--- src/rtl/mul_pkg.sv ---
// mul_pkg
// Shared types and constants for the multiplier arbiter slice.
//   mul_op_e        : multiply flavour, passed through to the multiplier untouched
//   mul_arb_state_e : arbiter/sequencer FSM state encoding
//   MUL_XLEN        : default operand/result width
package mul_pkg;

    localparam int MUL_XLEN = 32;

    typedef enum logic [1:0] {
        OP_MUL    = 2'b00,   // low 32 bits of signed x signed
        OP_MULH   = 2'b01,   // high 32 bits of signed x signed
        OP_MULHSU = 2'b10,   // high 32 bits of signed x unsigned
        OP_MULHU  = 2'b11    // high 32 bits of unsigned x unsigned
    } mul_op_e;

    typedef enum logic [1:0] {
        ST_IDLE  = 2'd0,
        ST_ISSUE = 2'd1,
        ST_WAIT  = 2'd2,
        ST_RESP  = 2'd3
    } mul_arb_state_e;

endpackage

--- src/rtl/mul_arbiter_rr.sv ---
// rr_arbiter
// Combinational round-robin picker. The search starts one above last_grant
// and wraps, so the most recently served requester has lowest priority.
// Ports:
//   req        in  NUM_REQ  request vector
//   last_grant in  ID_W     index of the previously granted requester
//   grant      out NUM_REQ  one-hot grant (all zero when no request)
//   grant_idx  out ID_W     encoded grant index (0 when no request)
module rr_arbiter #(
    parameter int NUM_REQ = 2,
    localparam int ID_W = (NUM_REQ > 1) ? $clog2(NUM_REQ) : 1
) (
    input  logic [NUM_REQ-1:0] req,
    input  logic [ID_W-1:0]    last_grant,
    output logic [NUM_REQ-1:0] grant,
    output logic [ID_W-1:0]    grant_idx
);

    logic found;

    // Two ascending passes instead of a modular index: first the requesters
    // above last_grant, then the ones at or below it (the wrap-around).
    always_comb begin
        grant     = '0;
        grant_idx = '0;
        found     = 1'b0;
        for (int k = 0; k < NUM_REQ; k++) begin
            if (!found && req[k] && (ID_W'(k) > last_grant)) begin
                found     = 1'b1;
                grant[k]  = 1'b1;
                grant_idx = ID_W'(k);
            end
        end
        for (int k = 0; k < NUM_REQ; k++) begin
            if (!found && req[k] && (ID_W'(k) <= last_grant)) begin
                found     = 1'b1;
                grant[k]  = 1'b1;
                grant_idx = ID_W'(k);
            end
        end
    end

endmodule

--- src/rtl/mul_arbiter.sv ---
// mul_arbiter
// Shares one handshake multiplier between NUM_REQ requesters. One operation
// is in flight at a time: grant, issue operands, wait for the result strobe,
// present a tagged response, then return to arbitration.
// Optional feature macro: MUL_ARB_TIMEOUT_EN -- aborts an operation that
// spends TIMEOUT_CYCLES in ISSUE+WAIT, answering with result 0 and err 1.
// Ports:
//   clk, rst                   clock, async active-high reset
//   req_valid_i / req_ready_o  per-requester request handshake
//   req_a_i, req_b_i, req_op_i per-requester operands and op
//   rsp_valid_o / rsp_ready_i  shared response handshake
//   rsp_result_o, rsp_id_o     result and owning requester index
//   rsp_err_o                  response produced by timeout abort
//   mul_a_o, mul_b_o, mul_op_o latched operands to the multiplier
//   mul_in_valid_o / mul_in_ready_i    multiplier input handshake
//   mul_out_valid_i / mul_out_ready_o  multiplier result handshake
//   mul_result_i               multiplier result
//
// state    | meaning
// ---------+-------------------------------------------------------
// ST_IDLE  | arbitrating; req_ready_o shows the grant
// ST_ISSUE | operands presented, mul_in_valid_o high
// ST_WAIT  | mul_out_ready_o high, waiting for mul_out_valid_i
// ST_RESP  | rsp_valid_o high until rsp_ready_i
module mul_arbiter
    import mul_pkg::*;
#(
    parameter int NUM_REQ        = 2,
    parameter int XLEN           = MUL_XLEN,
    parameter int TIMEOUT_CYCLES = 64,
    localparam int ID_W = (NUM_REQ > 1) ? $clog2(NUM_REQ) : 1
) (
    input  logic                           clk,
    input  logic                           rst,
    input  logic [NUM_REQ-1:0]             req_valid_i,
    output logic [NUM_REQ-1:0]             req_ready_o,
    input  logic [NUM_REQ-1:0][XLEN-1:0]   req_a_i,
    input  logic [NUM_REQ-1:0][XLEN-1:0]   req_b_i,
    input  logic [NUM_REQ-1:0][1:0]        req_op_i,
    output logic                           rsp_valid_o,
    input  logic                           rsp_ready_i,
    output logic [XLEN-1:0]                rsp_result_o,
    output logic [ID_W-1:0]                rsp_id_o,
    output logic                           rsp_err_o,
    output logic [XLEN-1:0]                mul_a_o,
    output logic [XLEN-1:0]                mul_b_o,
    output logic [1:0]                     mul_op_o,
    output logic                           mul_in_valid_o,
    input  logic                           mul_in_ready_i,
    output logic                           mul_out_ready_o,
    input  logic                           mul_out_valid_i,
    input  logic [XLEN-1:0]                mul_result_i
);

    if (NUM_REQ < 2 || TIMEOUT_CYCLES < 1) begin : g_param_check
        $error("mul_arbiter: NUM_REQ must be >= 2 and TIMEOUT_CYCLES >= 1");
    end

    mul_arb_state_e     state;
    logic [ID_W-1:0]    last_grant;
    logic [ID_W-1:0]    grant_idx;
    logic [NUM_REQ-1:0] grant;
    logic               any_req;
    logic               timeout;

    rr_arbiter #(.NUM_REQ(NUM_REQ)) u_rr (
        .req        (req_valid_i),
        .last_grant (last_grant),
        .grant      (grant),
        .grant_idx  (grant_idx)
    );

    assign any_req = |req_valid_i;

    // Gated by rst so no accept is advertised while the block is held in reset.
    assign req_ready_o     = (state == ST_IDLE && !rst) ? grant : '0;
    assign mul_in_valid_o  = (state == ST_ISSUE);
    assign mul_out_ready_o = (state == ST_WAIT);
    assign rsp_valid_o     = (state == ST_RESP);

    always_ff @(posedge clk or posedge rst) begin
        if (rst) begin
            state        <= ST_IDLE;
            last_grant   <= ID_W'(NUM_REQ - 1);
            mul_a_o      <= '0;
            mul_b_o      <= '0;
            mul_op_o     <= '0;
            rsp_id_o     <= '0;
            rsp_result_o <= '0;
        end else begin
            case (state)
                ST_IDLE: begin
                    if (any_req) begin
                        mul_a_o    <= req_a_i[grant_idx];
                        mul_b_o    <= req_b_i[grant_idx];
                        mul_op_o   <= req_op_i[grant_idx];
                        rsp_id_o   <= grant_idx;
                        last_grant <= grant_idx;
                        state      <= ST_ISSUE;
                    end
                end
                ST_ISSUE: begin
                    if (timeout) begin
                        rsp_result_o <= '0;
                        state        <= ST_RESP;
                    end else if (mul_in_ready_i) begin
                        state <= ST_WAIT;
                    end
                end
                ST_WAIT: begin
                    if (timeout) begin
                        rsp_result_o <= '0;
                        state        <= ST_RESP;
                    end else if (mul_out_valid_i) begin
                        rsp_result_o <= mul_result_i;
                        state        <= ST_RESP;
                    end
                end
                ST_RESP: begin
                    if (rsp_ready_i) begin
                        state <= ST_IDLE;
                    end
                end
                default: state <= ST_IDLE;
            endcase
        end
    end

`ifdef MUL_ARB_TIMEOUT_EN
    localparam int TMO_W = $clog2(TIMEOUT_CYCLES + 1);

    // Down-counter loaded at the grant edge; reaching zero while still in
    // ISSUE/WAIT means TIMEOUT_CYCLES cycles have been spent there.
    logic [TMO_W-1:0] tmo_cnt;

    always_ff @(posedge clk or posedge rst) begin
        if (rst) begin
            tmo_cnt <= '0;
        end else if (state == ST_IDLE && any_req) begin
            tmo_cnt <= TMO_W'(TIMEOUT_CYCLES - 1);
        end else if ((state == ST_ISSUE || state == ST_WAIT) && tmo_cnt != '0) begin
            tmo_cnt <= tmo_cnt - 1'b1;
        end
    end

    assign timeout = (state == ST_ISSUE || state == ST_WAIT) && (tmo_cnt == '0);

    always_ff @(posedge clk or posedge rst) begin
        if (rst) begin
            rsp_err_o <= 1'b0;
        end else if (timeout) begin
            rsp_err_o <= 1'b1;
        end else if (state == ST_WAIT && mul_out_valid_i) begin
            rsp_err_o <= 1'b0;
        end
    end
`else
    assign timeout   = 1'b0;
    assign rsp_err_o = 1'b0;
`endif

endmodule

--- config.mk ---
export PLATFORM = asap7
export DESIGN_NAME = mul_arbiter
export DESIGN_NICKNAME = d
export VERILOG_FILES = /design/src/rtl/mul_pkg.sv /design/src/rtl/mul_arbiter_rr.sv /design/src/rtl/mul_arbiter.sv
export SDC_FILE = /design/constraint.sdc
export NUM_CORES = 1
export LEC_CHECK = 0
export ABC_AREA = 1
export BUFFER_PORTS_ARGS = -buffer_cell BUFx2_ASAP7_75t_R
export CAP_MARGIN = 20
export CELL_PAD_IN_SITES_DETAIL_PLACEMENT = 1
export CELL_PAD_IN_SITES_GLOBAL_PLACEMENT = 2
export CORE_MARGIN = 1
export CORE_UTILIZATION = 28
export CORNER = WC
export CTS_BUF_LIST = BUFx4_ASAP7_75t_R BUFx8_ASAP7_75t_R
export CTS_CLUSTER_DIAMETER = 40
export CTS_CLUSTER_SIZE = 10
export DETAILED_ROUTE_END_ITERATION = 6
export PLACE_DENSITY_LB_ADDON = 0.1
export SLEW_MARGIN = 0
export SYNTH_ARGS = -nofsm -noshare
export SYNTH_HDL_FRONTEND = slang
export SYNTH_HIERARCHICAL = 1
export SYNTH_MINIMUM_KEEP_SIZE = 0
export SYNTH_SLANG_ARGS = --single-unit
--- constraint.sdc ---
# times in ps, capacitances in fF
create_clock -name clk -period 580 [get_ports clk]
set_clock_uncertainty 10 [all_clocks]
set_input_delay 0 -clock clk [delete_from_list [all_inputs] [get_ports clk]]
set_output_delay 0 -clock clk [all_outputs]
set_load 3 [all_outputs]
==> metrics.log, run 1 <==
INFO  metric grt_overflow = 0
INFO  metric post_layout_util = 46.9%
INFO  metric finalHoldViolCount = 0
INFO  metric clock_tree.buffer_depth = 2
INFO  metric antennaDiodeCount = 0
INFO  metric status = completed
INFO  metric power_density = 7500 nW/um^2
INFO  metric floorplan.die.height = 19.5 microns
INFO  metric hold_path_startpoint = req_a_i[62]
INFO  metric gp_congestion = 0.545
INFO  metric critical_path.endpoint_type = flip-flop
INFO  metric fmaxAchievable = 1940 MHz
INFO  metric cts_num_sinks = about 100
INFO  metric grt_use_total = 7.48%
INFO  metric postSynthRegisterBits = slightly above 100
INFO  metric r2r.worst_path.cells = 8
INFO  metric leakage = about 1500 nW
INFO  metric drive_above_1_share = ~56%
INFO  metric setup_violations = 0
INFO  metric r2r-end = mul_a_o[27]
INFO  metric placed_area = 109 sq um
INFO  metric cap_violations = 0
INFO  metric synth.avg_cell_area = 0.126 sq um
INFO  metric ys_top_cells_by_area = DFFASRHQNx1_ASAP7_75t_R 45%, NOR2x1_ASAP7_75t_R 17%, AO21x2_ASAP7_75t_R 9.5%
INFO  metric cts_made_buffers = 9
INFO  metric setup_total_negative_slack = 0 ps
INFO  metric cts_htree_levels = 3
INFO  metric number_of_detailed_routing_iterations_run_before_antenna_repair = 4
INFO  metric yosysUniqueCellTypes = 26
INFO  metric post_synth_most_frequent_cells = 173 x INVx1_ASAP7_75t_R, 170 x NOR2x1_ASAP7_75t_R, 102 x DFFASRHQNx1_ASAP7_75t_R
INFO  metric hold-path-endpoint = mul_a_o[30]
INFO  metric ys.flop_type = DFFASRHQNx1_ASAP7_75t_R
INFO  metric finalWorstPathRequiredPeriod = approximately 510 ps
INFO  metric worstReg2RegStart = state[1]
INFO  metric min_delay_path_depth = 7
INFO  metric path_max_fanout = 54
INFO  metric first_global_vias = approximately 7400
INFO  metric path_clk_slew = 50 ps
INFO  metric synth_most_common_cell = INVx1_ASAP7_75t_R
INFO  metric ys_warn_count = 33
INFO  metric floorplan.initialDensity = 28.4%
INFO  metric dr_total_vias = 8238
INFO  metric drc_errors = 0
INFO  metric p_total = 1.06 mW
INFO  metric critical_path.startpoint_type = flip-flop
INFO  metric worst_slew_pin_slew = 153 ps
INFO  metric grt_max_degree = 55
INFO  metric worst-setup-path-type = reg2reg
INFO  metric routed_via_density = 5.20
INFO  metric power.ir.vdd_worst = 1550 uV
INFO  metric width_of_the_die = between 15 and 20 microns
INFO  metric synth.cell_area = 85.7 sq um
INFO  metric final_min_period_over_clock_period = 88.7%
INFO  metric die_outline_area = 380 sq um
INFO  metric synth.largest_area_cell = DFFASRHQNx1_ASAP7_75t_R
INFO  metric yosys_top_cell_area_share = approximately 45%
INFO  metric design.portCount = about 280
INFO  metric yosysSeqAreaShare = 45.1%
INFO  metric gate_count_post_synth = 679
INFO  metric final_max_slew_viol_count = 0
INFO  metric rows = 64
INFO  metric finalWirelength = about 2500 microns
INFO  metric async_set_or_reset_register_ratio_after_synthesis = 100%
INFO  metric clk_root_buffer_cell = BUFx4_ASAP7_75t_R
INFO  metric max-slew-margin-rel = 52.3%
INFO  metric drt_iter0_markers = 124
INFO  metric grt_pass1_wl = approximately 3700 microns
INFO  metric nets = 1623
INFO  metric grt_setup_unrepaired = false
INFO  metric numPortBuffers = 274
INFO  metric crit_arrival = 608 ps
INFO  metric final_instance_area = 141 sq um
INFO  metric post-dp-hpwl = 1710 microns
INFO  metric cts_tree = done
INFO  metric areaGrowthSynthToFinish = 65.0%
INFO  metric clkLatencyLatePin = 101 ps
INFO  metric worst_hold_slack = 3.43 ps
INFO  metric post_drt_wl_per_cell = 1.59 microns
INFO  metric placeableCoreArea = about 300 sq um
INFO  metric cp.required = 674 ps
INFO  metric drt.antenna.violating_nets = 0
INFO  metric worst_setup_slack_for_register_to_register_paths = 66 ps
INFO  metric hold_path_class = in2reg
==> area by class of cell <==
class / instances / area [sq um]
Fill cell: 2393 / 160
Timing Repair Buffer: 701 / 51.6
Sequential cell: 102 / 38.7
Multi-Input combinational cell: 358 / 33.1
Inverter: 177 / 7.93
Tie cell: 103 / 4.51
Tap cell: 128 / 3.73
Clock buffer: 11 / 1.20
Clock inverter: 5 / 0.729
==> worst max-delay path by stage <==
| stage | startpoint | endpoint | cells after the start |
|---|---|---|---|
| detailed placement | state[1] | mul_a_o[3] | 6 |
| CTS | state[1] | mul_a_o[27] | 8 |
| floorplan | rst | req_ready_o[0] | 2 |
| global placement | state[1] | mul_a_o[18] | 6 |
| finish | state[1] | mul_a_o[27] | 8 |
| global route | last_grant | mul_a_o[24] | 10 |
==> timing repair <==
item | CTS | global route
endpoints found under the hold margin | 138 | 71
setup buffers | 0 | 0
endpoints found under the setup margin | 0 | 0
hold buffers | 235 | 178
==> critical path: stages, from the launching register on <==
cell                     delay (ps)
DFFASRHQNx1_ASAP7_75t_R         156
NAND2x2_ASAP7_75t_R              45
NOR2x2_ASAP7_75t_R               33
INVx6_ASAP7_75t_R                61
BUFx5_ASAP7_75t_R                84
NOR2x1_ASAP7_75t_R               28
BUFx2_ASAP7_75t_R                32
AO21x1_ASAP7_75t_R               32
BUFx2_ASAP7_75t_R                29
==> stage by stage <==
| step | setup slack (ps) | instances |
|---|---|---|
| 6_report | 65.6 | 1585 |
| 5_1_grt | 47.9 | 1585 |
| 4_1_cts | 70.1 | 1407 |
| 3_5_place_dp | 119 | 1156 |
| 3_3_place_gp | 122 | 1156 |
| 2_1_floorplan | 214 | 780 |
==> where the power goes <==
group / total [mW] / internal (mW) / switching (mW) / leakage, nW
combinational: 0.645 / 0.326 / 0.318 / 1200
clock: 0.0919 / 0.0336 / 0.0583 / 28.5
sequential: 0.324 / 0.285 / 0.0389 / 240
==> per-layer routing <==
metal | up-vias | global-route usage, % | routed length, microns
M7 | - | 0 | 0
M6 | 0 | 0 | 0
M5 | 0 | 3.18 | 153
M4 | 157 | 3.11 | 213
M3 | 378 | 14.4 | 1180
M2 | 4261 | 16.2 | 961
M1 | 3442 | - | -
==> kinds of logic after synthesis <==
group / after synthesis / share of synthesized area (%)
compound gates: 172 / 19.1
buf+inv: 217 / 16.2
flops: 102 / 45.1
other cells: 2 / 0.102
simple gates: 186 / 19.4
==> sequential cells by signal, summed over array words and instances, names as in the netlist <==
| register | cells |
|---|---|
| last_grant | 1 |
| mul_a_o | 32 |
| mul_b_o | 32 |
| mul_op_o | 2 |
| rsp_id_o | 1 |
| rsp_result_o | 32 |
| state | 2 |
==> cell usage in the layout, fill, tap and decap left out <==
master	instances
BUFx6f_ASAP7_75t_R	4
BUFx4_ASAP7_75t_R	10
INVx6_ASAP7_75t_R	2
CKINVDCx6p67_ASAP7_75t_R	1
AOI22x1_ASAP7_75t_R	1
NAND2x2_ASAP7_75t_R	1
AOI21x1_ASAP7_75t_R	2
NOR2x2_ASAP7_75t_R	1
INVx3_ASAP7_75t_R	1
BUFx3_ASAP7_75t_R	3
OAI21x1_ASAP7_75t_R	2
INVx2_ASAP7_75t_R	2
INVx1_ASAP7_75t_R	172
NAND3x1_ASAP7_75t_R	2
OA21x2_ASAP7_75t_R	1
BUFx5_ASAP7_75t_R	3
AND3x1_ASAP7_75t_R	2
NOR2x1_ASAP7_75t_R	170
AND2x2_ASAP7_75t_R	3
TIEHIx1_ASAP7_75t_R	102
AO21x1_ASAP7_75t_R	86
INVx4_ASAP7_75t_R	3
DFFASRHQNx1_ASAP7_75t_R	102
NAND2x1_ASAP7_75t_R	6
BUFx8_ASAP7_75t_R	1
AO21x2_ASAP7_75t_R	80
AND3x4_ASAP7_75t_R	1
INVx5_ASAP7_75t_R	1
TIELOx1_ASAP7_75t_R	1
BUFx2_ASAP7_75t_R	691
(Power assumes the default switching activity.)
==> run 2: changes to the inputs <==
--- a/config.mk
+++ b/config.mk
@@ -17,6 +17,7 @@
 export CTS_CLUSTER_DIAMETER = 40
 export CTS_CLUSTER_SIZE = 10
 export DETAILED_ROUTE_END_ITERATION = 6
+export MAX_ROUTING_LAYER = M5
 export PLACE_DENSITY_LB_ADDON = 0.1
 export SLEW_MARGIN = 0
 export SYNTH_ARGS = -nofsm -noshare
==> constraint.sdc (replaced) <==
# times in ps, capacitances in fF
create_clock -name clk -period 416 [get_ports clk]
set_clock_uncertainty 10 [all_clocks]
set_input_delay 0 -clock clk [delete_from_list [all_inputs] [get_ports clk]]
set_output_delay 0 -clock clk [all_outputs]
set_load 3 [all_outputs]
==> run 2 against run 1 <==
Critical path depth decreased by 1. Die area unchanged. Largest power group unchanged. Hold slack got worse by 2.8 ps. Core utilization increased by 0.20 points. Sequential cell count unchanged. Clock-buffer cell count decreased by 1. Global-route usage increased by 2.9 points. Clock power increased by 32%. Via count increased by 3.8%. Setup slack got worse by 46 ps. Sequential share of layout area decreased by 0.12 points. Wire length increased by 11%.
==> metrics.log, run 2 (synthesis results as in run 1) <==
INFO  metric cts_htree_levels = 3 (unchanged)
INFO  metric status = completed (unchanged)
INFO  metric routed_via_density = 5.39 (was 5.20)
INFO  metric number_of_detailed_routing_iterations_run_before_antenna_repair = 4 (unchanged)
INFO  metric floorplan.die.height = 19.5 microns (unchanged)
INFO  metric drt.antenna.violating_nets = 0 (unchanged)
INFO  metric worst_setup_slack_for_register_to_register_paths = 19 ps (was 66 ps)
INFO  metric final_min_period_over_clock_period = 95.4% (was 88.7%)
INFO  metric antennaDiodeCount = 0 (unchanged)
INFO  metric final_max_slew_viol_count = 0 (unchanged)
INFO  metric path_max_fanout = 33 (was 54)
INFO  metric post-dp-hpwl = 1730 microns (was 1710 microns)
INFO  metric floorplan.initialDensity = 28.4% (unchanged)
INFO  metric layout_common_cells = 687 x BUFx2_ASAP7_75t_R, 172 x INVx1_ASAP7_75t_R, 170 x NOR2x1_ASAP7_75t_R (was 691 x BUFx2_ASAP7_75t_R, 172 x INVx1_ASAP7_75t_R, 170 x NOR2x1_ASAP7_75t_R)
INFO  metric finalWorstPathRequiredPeriod = 397 ps (was 514 ps)
INFO  metric nets = 1626 (was 1623)
INFO  metric cts_num_sinks = 102 (unchanged)
INFO  metric first_global_vias = 7913 (was 7438)
INFO  metric cts_tree = done (unchanged)
INFO  metric clock_tree.buffer_depth = 2 (unchanged)
INFO  metric design.portCount = 276 (unchanged)
INFO  metric drt_iter0_markers = 123 (was 124)
INFO  metric placedCellCount = 1159 (was 1156)
INFO  metric grt_max_degree = 45 (was 55)
INFO  metric dr_total_vias = 8547 (was 8238)
INFO  metric grt_overflow = 0 (unchanged)
INFO  metric areaGrowthSynthToFinish = 65.7% (was 65.0%)
INFO  metric worst-setup-path-type = reg2reg (unchanged)
INFO  metric cap_violations = 0 (unchanged)
INFO  metric clk_root_buffer_cell = BUFx4_ASAP7_75t_R (unchanged)
INFO  metric leakage = 1440 nW (was 1470 nW)
INFO  metric top_regs = mul_a_o x32, mul_b_o x32, rsp_result_o x32 (unchanged)
INFO  metric drive_above_1_share = 55.6% (was 55.5%)
INFO  metric setup_total_negative_slack = 0 ps (unchanged)
INFO  metric power_density = 9900 nW/um^2 (was 7500 nW/um^2)
INFO  metric setup_violations = 0 (unchanged)
INFO  metric finalWirelength = 2800 microns (was 2510 microns)
INFO  metric worst_slew_pin_slew = 154 ps (was 153 ps)
INFO  metric critical_path.startpoint_type = flip-flop (unchanged)
INFO  metric power.ir.vdd_worst = 2010 uV (was 1550 uV)
INFO  metric gp_congestion = 0.562 (was 0.545)
INFO  metric path_clk_slew = 46 ps (was 50 ps)
INFO  metric clkLatencyLatePin = 99 ps (was 101 ps)
INFO  metric grt_pass1_wl = 3900 microns (was 3660 microns)
INFO  metric width_of_the_die = 19.5 microns (unchanged)
INFO  metric hold_path_class = in2reg (unchanged)
INFO  metric cp.required = 504 ps (was 674 ps)
INFO  metric fillers = 2336 (was 2393)
INFO  metric cts_made_buffers = 9 (unchanged)
INFO  metric layout.cells.non_filler = 1587 (was 1585)
INFO  metric rows = 64 (unchanged)
INFO  metric grt_use_total = 10.4% (was 7.48%)
INFO  metric crit_arrival = 485 ps (was 608 ps)
INFO  metric max-slew-margin-rel = 51.8% (was 52.3%)
INFO  metric p_total = 1.41 mW (was 1.06 mW)
INFO  metric placeableCoreArea = 301 sq um (unchanged)
INFO  metric fmaxAchievable = 2520 MHz (was 1940 MHz)
INFO  metric critical_path.endpoint_type = flip-flop (unchanged)
INFO  metric most_common_cell_after_layout_fill_and_taps_aside = BUFx2_ASAP7_75t_R (unchanged)
INFO  metric numPortBuffers = 274 (unchanged)
INFO  metric finalHoldViolCount = 0 (unchanged)
INFO  metric post_drt_wl_per_cell = 1.76 microns (was 1.59 microns)
INFO  metric die_outline_area = 380 sq um (unchanged)
INFO  metric drc_errors = 0 (unchanged)
run 2: changes by cell type in the layout (fill, tap and decap cells not counted), sizes merged:
cell / before / now
CKINVDC: 1 / 0
INV: 181 / 182
BUF: 712 / 714
run 2: power by group:
group,switching [mW],internal [mW],total [mW]
clock network,0.0793,0.0420,0.121
logic,0.437,0.401,0.839
registers,0.0473,0.397,0.445
total,0.564,0.840,1.41
run 2: final cells by class:
type                       count  area [sq um]  area share, %
timing repair buffer         704          52.6           37.0
sequential                   102          38.7           27.2
multi-input combinational    358          33.1           23.3
inverter                     177          7.93           5.59
tie                          103          4.51           3.17
tap                          128          3.73           2.63
clock buffer                  10          1.09          0.770
clock inverter                 5         0.423          0.298
run 2: timing repair:
item | in CTS | in global routing
setup buffers | 3 | 1
endpoints found under the setup margin | 2 | 43
pin swaps | 1 | 0
endpoints found under the hold margin | 122 | 89
cloned | 2 | 0
hold buffers | 237 | 170
gates resized for setup | 3 | 4
run 2: worst max-delay path, stage by stage (launching register included):
cell                     delay, ps
DFFASRHQNx1_ASAP7_75t_R        100
BUFx2_ASAP7_75t_R               55
INVx4_ASAP7_75t_R               22
AND3x4_ASAP7_75t_R              44
BUFx6f_ASAP7_75t_R              53
NOR2x1_ASAP7_75t_R              31
AO21x1_ASAP7_75t_R              38
BUFx2_ASAP7_75t_R               30
run 2: final timing paths:
| check | start | end | cells after the start |
|---|---|---|---|
| setup reg to reg | state[1] | rsp_result_o[0] | 7 |
| setup / recovery | state[1] | rsp_result_o[0] | 7 |
| hold / removal | req_valid_i[1] | state[1] | 7 |
| max in group asynchronous | rst | last_grant | 5 |
| hold reg to reg | mul_a_o[27] | mul_a_o[27] | 2 |
| min in group asynchronous | rst | rsp_result_o[21] | 5 |
run 2: per-layer routing:
layer | wire length, microns | GRT usage (%) | share of wire (%)
M2 | 1020 | 16.9 | 37
M6 | 0 | - | 0
M5 | 167 | 3.56 | 6.0
M7 | 0 | - | 0
M4 | 236 | 3.22 | 8.4
M3 | 1370 | 15.6 | 49
run 2: per-stage QoR:
step | setup slack, ps | cell area, sq um | utilization (%) | hold WS, ps
global placement | 27.9 | 110 | 36.5 | 21.9
finish | 19.1 | 142 | 47.1 | 0.622
global route | -2.07 | 142 | 47.1 | 2.40
floorplan | 50.1 | 90.1 | - | 0.588
CTS | 4.73 | 129 | 42.9 | -44.8
detailed placement | 23.9 | 110 | 36.5 | 21.6
==> run 3: changes to the inputs <==
--- a/config.mk
+++ b/config.mk
@@ -8,17 +8,17 @@
 export ABC_AREA = 1
 export BUFFER_PORTS_ARGS = -buffer_cell BUFx2_ASAP7_75t_R
 export CAP_MARGIN = 20
-export CELL_PAD_IN_SITES_DETAIL_PLACEMENT = 1
-export CELL_PAD_IN_SITES_GLOBAL_PLACEMENT = 2
 export CORE_MARGIN = 1
-export CORE_UTILIZATION = 28
+export CORE_UTILIZATION = 46
 export CORNER = WC
 export CTS_BUF_LIST = BUFx4_ASAP7_75t_R BUFx8_ASAP7_75t_R
 export CTS_CLUSTER_DIAMETER = 40
 export CTS_CLUSTER_SIZE = 10
 export DETAILED_ROUTE_END_ITERATION = 6
+export GPL_ROUTABILITY_DRIVEN = 0
+export HOLD_SLACK_MARGIN = 3.0
 export MAX_ROUTING_LAYER = M5
-export PLACE_DENSITY_LB_ADDON = 0.1
+export PLACE_DENSITY = 0.8
 export SLEW_MARGIN = 0
 export SYNTH_ARGS = -nofsm -noshare
 export SYNTH_HDL_FRONTEND = slang
==> run 3 against run 2 <==
Power increased by 4.5%. Sequential cell count unchanged. Global-route usage increased by 4.4 points. Maximum frequency decreased by 3.4%. Critical path depth increased by 1. Design area about the same. Sequential share of layout area about the same. Register-to-register slack got worse by 14 ps. Non-clock buffer count increased by 3. Core utilization increased by 30 points. Die area decreased by 36%. Clock power about the same. Critical endpoint is now mul_b_o[13]. Largest power group unchanged. Highest routed layer unchanged.
==> metrics.log, run 3 (synthesis results as in run 1) <==
INFO  metric grt_overflow = 0 (unchanged)
INFO  metric floorplan.initialDensity = 46.6% (was 28.4%)
INFO  metric path_max_fanout = 39 (was 33)
INFO  metric final_max_slew_viol_count = 0 (unchanged)
INFO  metric drt.antenna.violating_nets = 0 (unchanged)
INFO  metric finalHoldViolCount = 0 (unchanged)
INFO  metric max-slew-margin-rel = 31.3% (was 51.8%)
INFO  metric r2r.worst_path.cells = 8 (was 7)
INFO  metric cts_made_buffers = 9 (unchanged)
INFO  metric cap_violations = 0 (unchanged)
INFO  metric placeableCoreArea = 184 sq um (was 301 sq um)
INFO  metric crit_arrival = 472 ps (was 485 ps)
INFO  metric die_outline_area = 245 sq um (was 380 sq um)
INFO  metric fmaxAchievable = 2430 MHz (was 2520 MHz)
INFO  metric cts_tree = done (unchanged)
INFO  metric finalWorstPathRequiredPeriod = 411 ps (was 397 ps)
INFO  metric clkLatencyLatePin = 96 ps (was 99 ps)
INFO  metric p_sw_share = 40.6% (was 40.1%)
INFO  metric leakage = 1460 nW (was 1440 nW)
INFO  metric antennaDiodeCount = 0 (unchanged)
INFO  metric floorplan.die.height = 15.6 microns (was 19.5 microns)
INFO  metric power.ir.vdd_worst = 3480 uV (was 2010 uV)
INFO  metric hold_path_startpoint = req_b_i[19] (was req_valid_i[1])
INFO  metric most_common_cell_after_layout_fill_and_taps_aside = BUFx2_ASAP7_75t_R (unchanged)
INFO  metric setup_violations = 0 (unchanged)
INFO  metric dr_total_vias = 8992 (was 8547)
INFO  metric status = completed (unchanged)
INFO  metric worst_setup_slack_for_register_to_register_paths = 5 ps (was 19 ps)
INFO  metric critical_path.endpoint_type = flip-flop (unchanged)
INFO  metric width_of_the_die = 15.6 microns (was 19.5 microns)
INFO  metric power_density = 10300 nW/um^2 (was 9900 nW/um^2)
INFO  metric top_regs = mul_a_o x32, mul_b_o x32, rsp_result_o x32 (unchanged)
INFO  metric drc_errors = 0 (unchanged)
INFO  metric post_drt_wl_per_cell = 1.79 microns (was 1.76 microns)
INFO  metric layout_common_cells = 689 x BUFx2_ASAP7_75t_R, 170 x INVx1_ASAP7_75t_R, 170 x NOR2x1_ASAP7_75t_R (was 687 x BUFx2_ASAP7_75t_R, 172 x INVx1_ASAP7_75t_R, 170 x NOR2x1_ASAP7_75t_R)
INFO  metric worst_hold_slack = 6.58 ps (was 0.622 ps)
INFO  metric r2r-end = mul_b_o[13] (was rsp_result_o[0])
INFO  metric final_min_period_over_clock_period = 98.7% (was 95.4%)
INFO  metric worst_slew_pin_slew = 220 ps (was 154 ps)
INFO  metric net-switching-power = 0.597 mW (was 0.564 mW)
INFO  metric drive_above_1_share = 55.8% (was 55.6%)
INFO  metric critical_path.startpoint_type = flip-flop (unchanged)
INFO  metric clock_tree.buffer_depth = 2 (unchanged)
INFO  metric grt_max_degree = 72 (was 45)
INFO  metric cp.required = 477 ps (was 504 ps)
INFO  metric numPortBuffers = 274 (unchanged)
INFO  metric design.portCount = 276 (unchanged)
INFO  metric clk_root_buffer_cell = BUFx4_ASAP7_75t_R (unchanged)
INFO  metric routed_via_density = 5.75 (was 5.39)
INFO  metric rows = 50 (was 64)
INFO  metric cts_num_sinks = 102 (unchanged)
INFO  metric worstReg2RegStart = last_grant (was state[1])
INFO  metric grt_pass1_wl = 3610 microns (was 3900 microns)
INFO  metric grt_use_total = 14.8% (was 10.4%)
INFO  metric number_of_detailed_routing_iterations_run_before_antenna_repair = 4 (unchanged)
INFO  metric cts_htree_levels = 3 (unchanged)
INFO  metric post-dp-hpwl = 1500 microns (was 1730 microns)
INFO  metric p_clk_share = 8.4% (was 8.6%)
INFO  metric first_global_vias = 7671 (was 7913)
INFO  metric seq_power_share = 30.7% (was 31.7%)
INFO  metric drt_iter0_markers = 132 (was 123)
INFO  metric intPower = 0.870 mW (was 0.840 mW)
INFO  metric finalWirelength = 2790 microns (was 2800 microns)
INFO  metric placed_area = 110 sq um (about the same)
INFO  metric hold_path_class = in2reg (unchanged)
INFO  metric nets = 1629 (was 1626)
INFO  metric worst-setup-path-type = reg2reg (unchanged)
INFO  metric power.share.combinational = 60.9% (was 59.7%)
INFO  metric setup_total_negative_slack = 0 ps (unchanged)
INFO  metric grt_setup_unrepaired = true
INFO  metric areaGrowthSynthToFinish = 65.8% (was 65.7%)
INFO  metric hold-path-endpoint = mul_b_o[19] (was state[1])
INFO  metric final_instance_area = 142 sq um (about the same)
INFO  metric min_delay_path_depth = 7 (unchanged)
INFO  metric post_layout_util = 77.3% (was 47.1%)
INFO  metric path_clk_slew = 53 ps (was 46 ps)
## run 3: cell types whose count changed in the layout (fill, tap and decap cells not counted), sizes merged
cell     delta
INV         -1
CKINVDC     +3
BUF         +2
## run 3: per-layer routing
| metal | vias to the layer above | routed length, microns | global-route usage (%) |
|---|---|---|---|
| M1 | 3454 | - | - |
| M2 | 4595 | 826 | 23.6 |
| M3 | 771 | 1450 | 22.5 |
| M4 | 172 | 366 | 5.35 |
| M5 | 0 | 149 | 4.50 |
| M6 | 0 | 0 | - |
| M7 | - | 0 | - |
## run 3: through the flow
step	total power [mW]	cells	worst slack (ps)
after floorplan	1.06	780	50.1
after global placement	1.20	1135	42.0
after detailed placement	1.21	1135	36.1
after CTS	1.41	1384	5.37
after global routing	1.52	1563	-6.40
final	1.47	1563	5.22
## run 3: power groups by stage
stage | logic (mW) | clock network [mW] | registers [mW]
floorplan | 0.612 | 0 | 0.448
global placement | 0.751 | 0 | 0.453
detailed placement | 0.758 | 0 | 0.454
CTS | 0.841 | 0.123 | 0.447
global route | 0.929 | 0.132 | 0.456
finish | 0.894 | 0.123 | 0.451
## run 3: critical path, stage by stage, from the launching register on
cell and delay (ps):
DFFASRHQNx1_ASAP7_75t_R 94, INVx2_ASAP7_75t_R 20, AOI21x1_ASAP7_75t_R 25, BUFx5_ASAP7_75t_R 75, NOR2x1_ASAP7_75t_R 41, AO21x1_ASAP7_75t_R 39
BUFx2_ASAP7_75t_R 31, NOR2x1_ASAP7_75t_R 15, AO21x2_ASAP7_75t_R 27
## run 3: worst max-delay path by stage
stage / startpoint / end
3_3_place_gp: state[1] / rsp_result_o[3]
5_1_grt: last_grant / mul_b_o[22]
4_1_cts: state[0] / mul_a_o[31]
3_5_place_dp: state[1] / rsp_result_o[2]
2_1_floorplan: rst / req_ready_o[0]
6_report: last_grant / mul_b_o[13]
## run 3: final cells by class
| cell class | count | area [sq um] |
|---|---|---|
| well taps | 100 | 2.92 |
| tie cells | 103 | 4.51 |
| inverters | 177 | 7.99 |
| repair buffers | 707 | 52.7 |
| clock buffers | 9 | 0.919 |
| clock inverters | 7 | 1.30 |
| flip-flops and latches | 102 | 38.7 |
| fillers | 742 | 41.6 |
| multi-input cells | 358 | 33.1 |
## run 3: what timing repair did
| item | in CTS | in global routing |
|---|---|---|
| setup buffers | 1 | 0 |
| gates resized for setup | 1 | 6 |
| hold buffers | 233 | 179 |
| pin swaps | 0 | 0 |
| endpoints found under the hold margin | 131 | 99 |
| setup endpoints to repair | 2 | 33 |
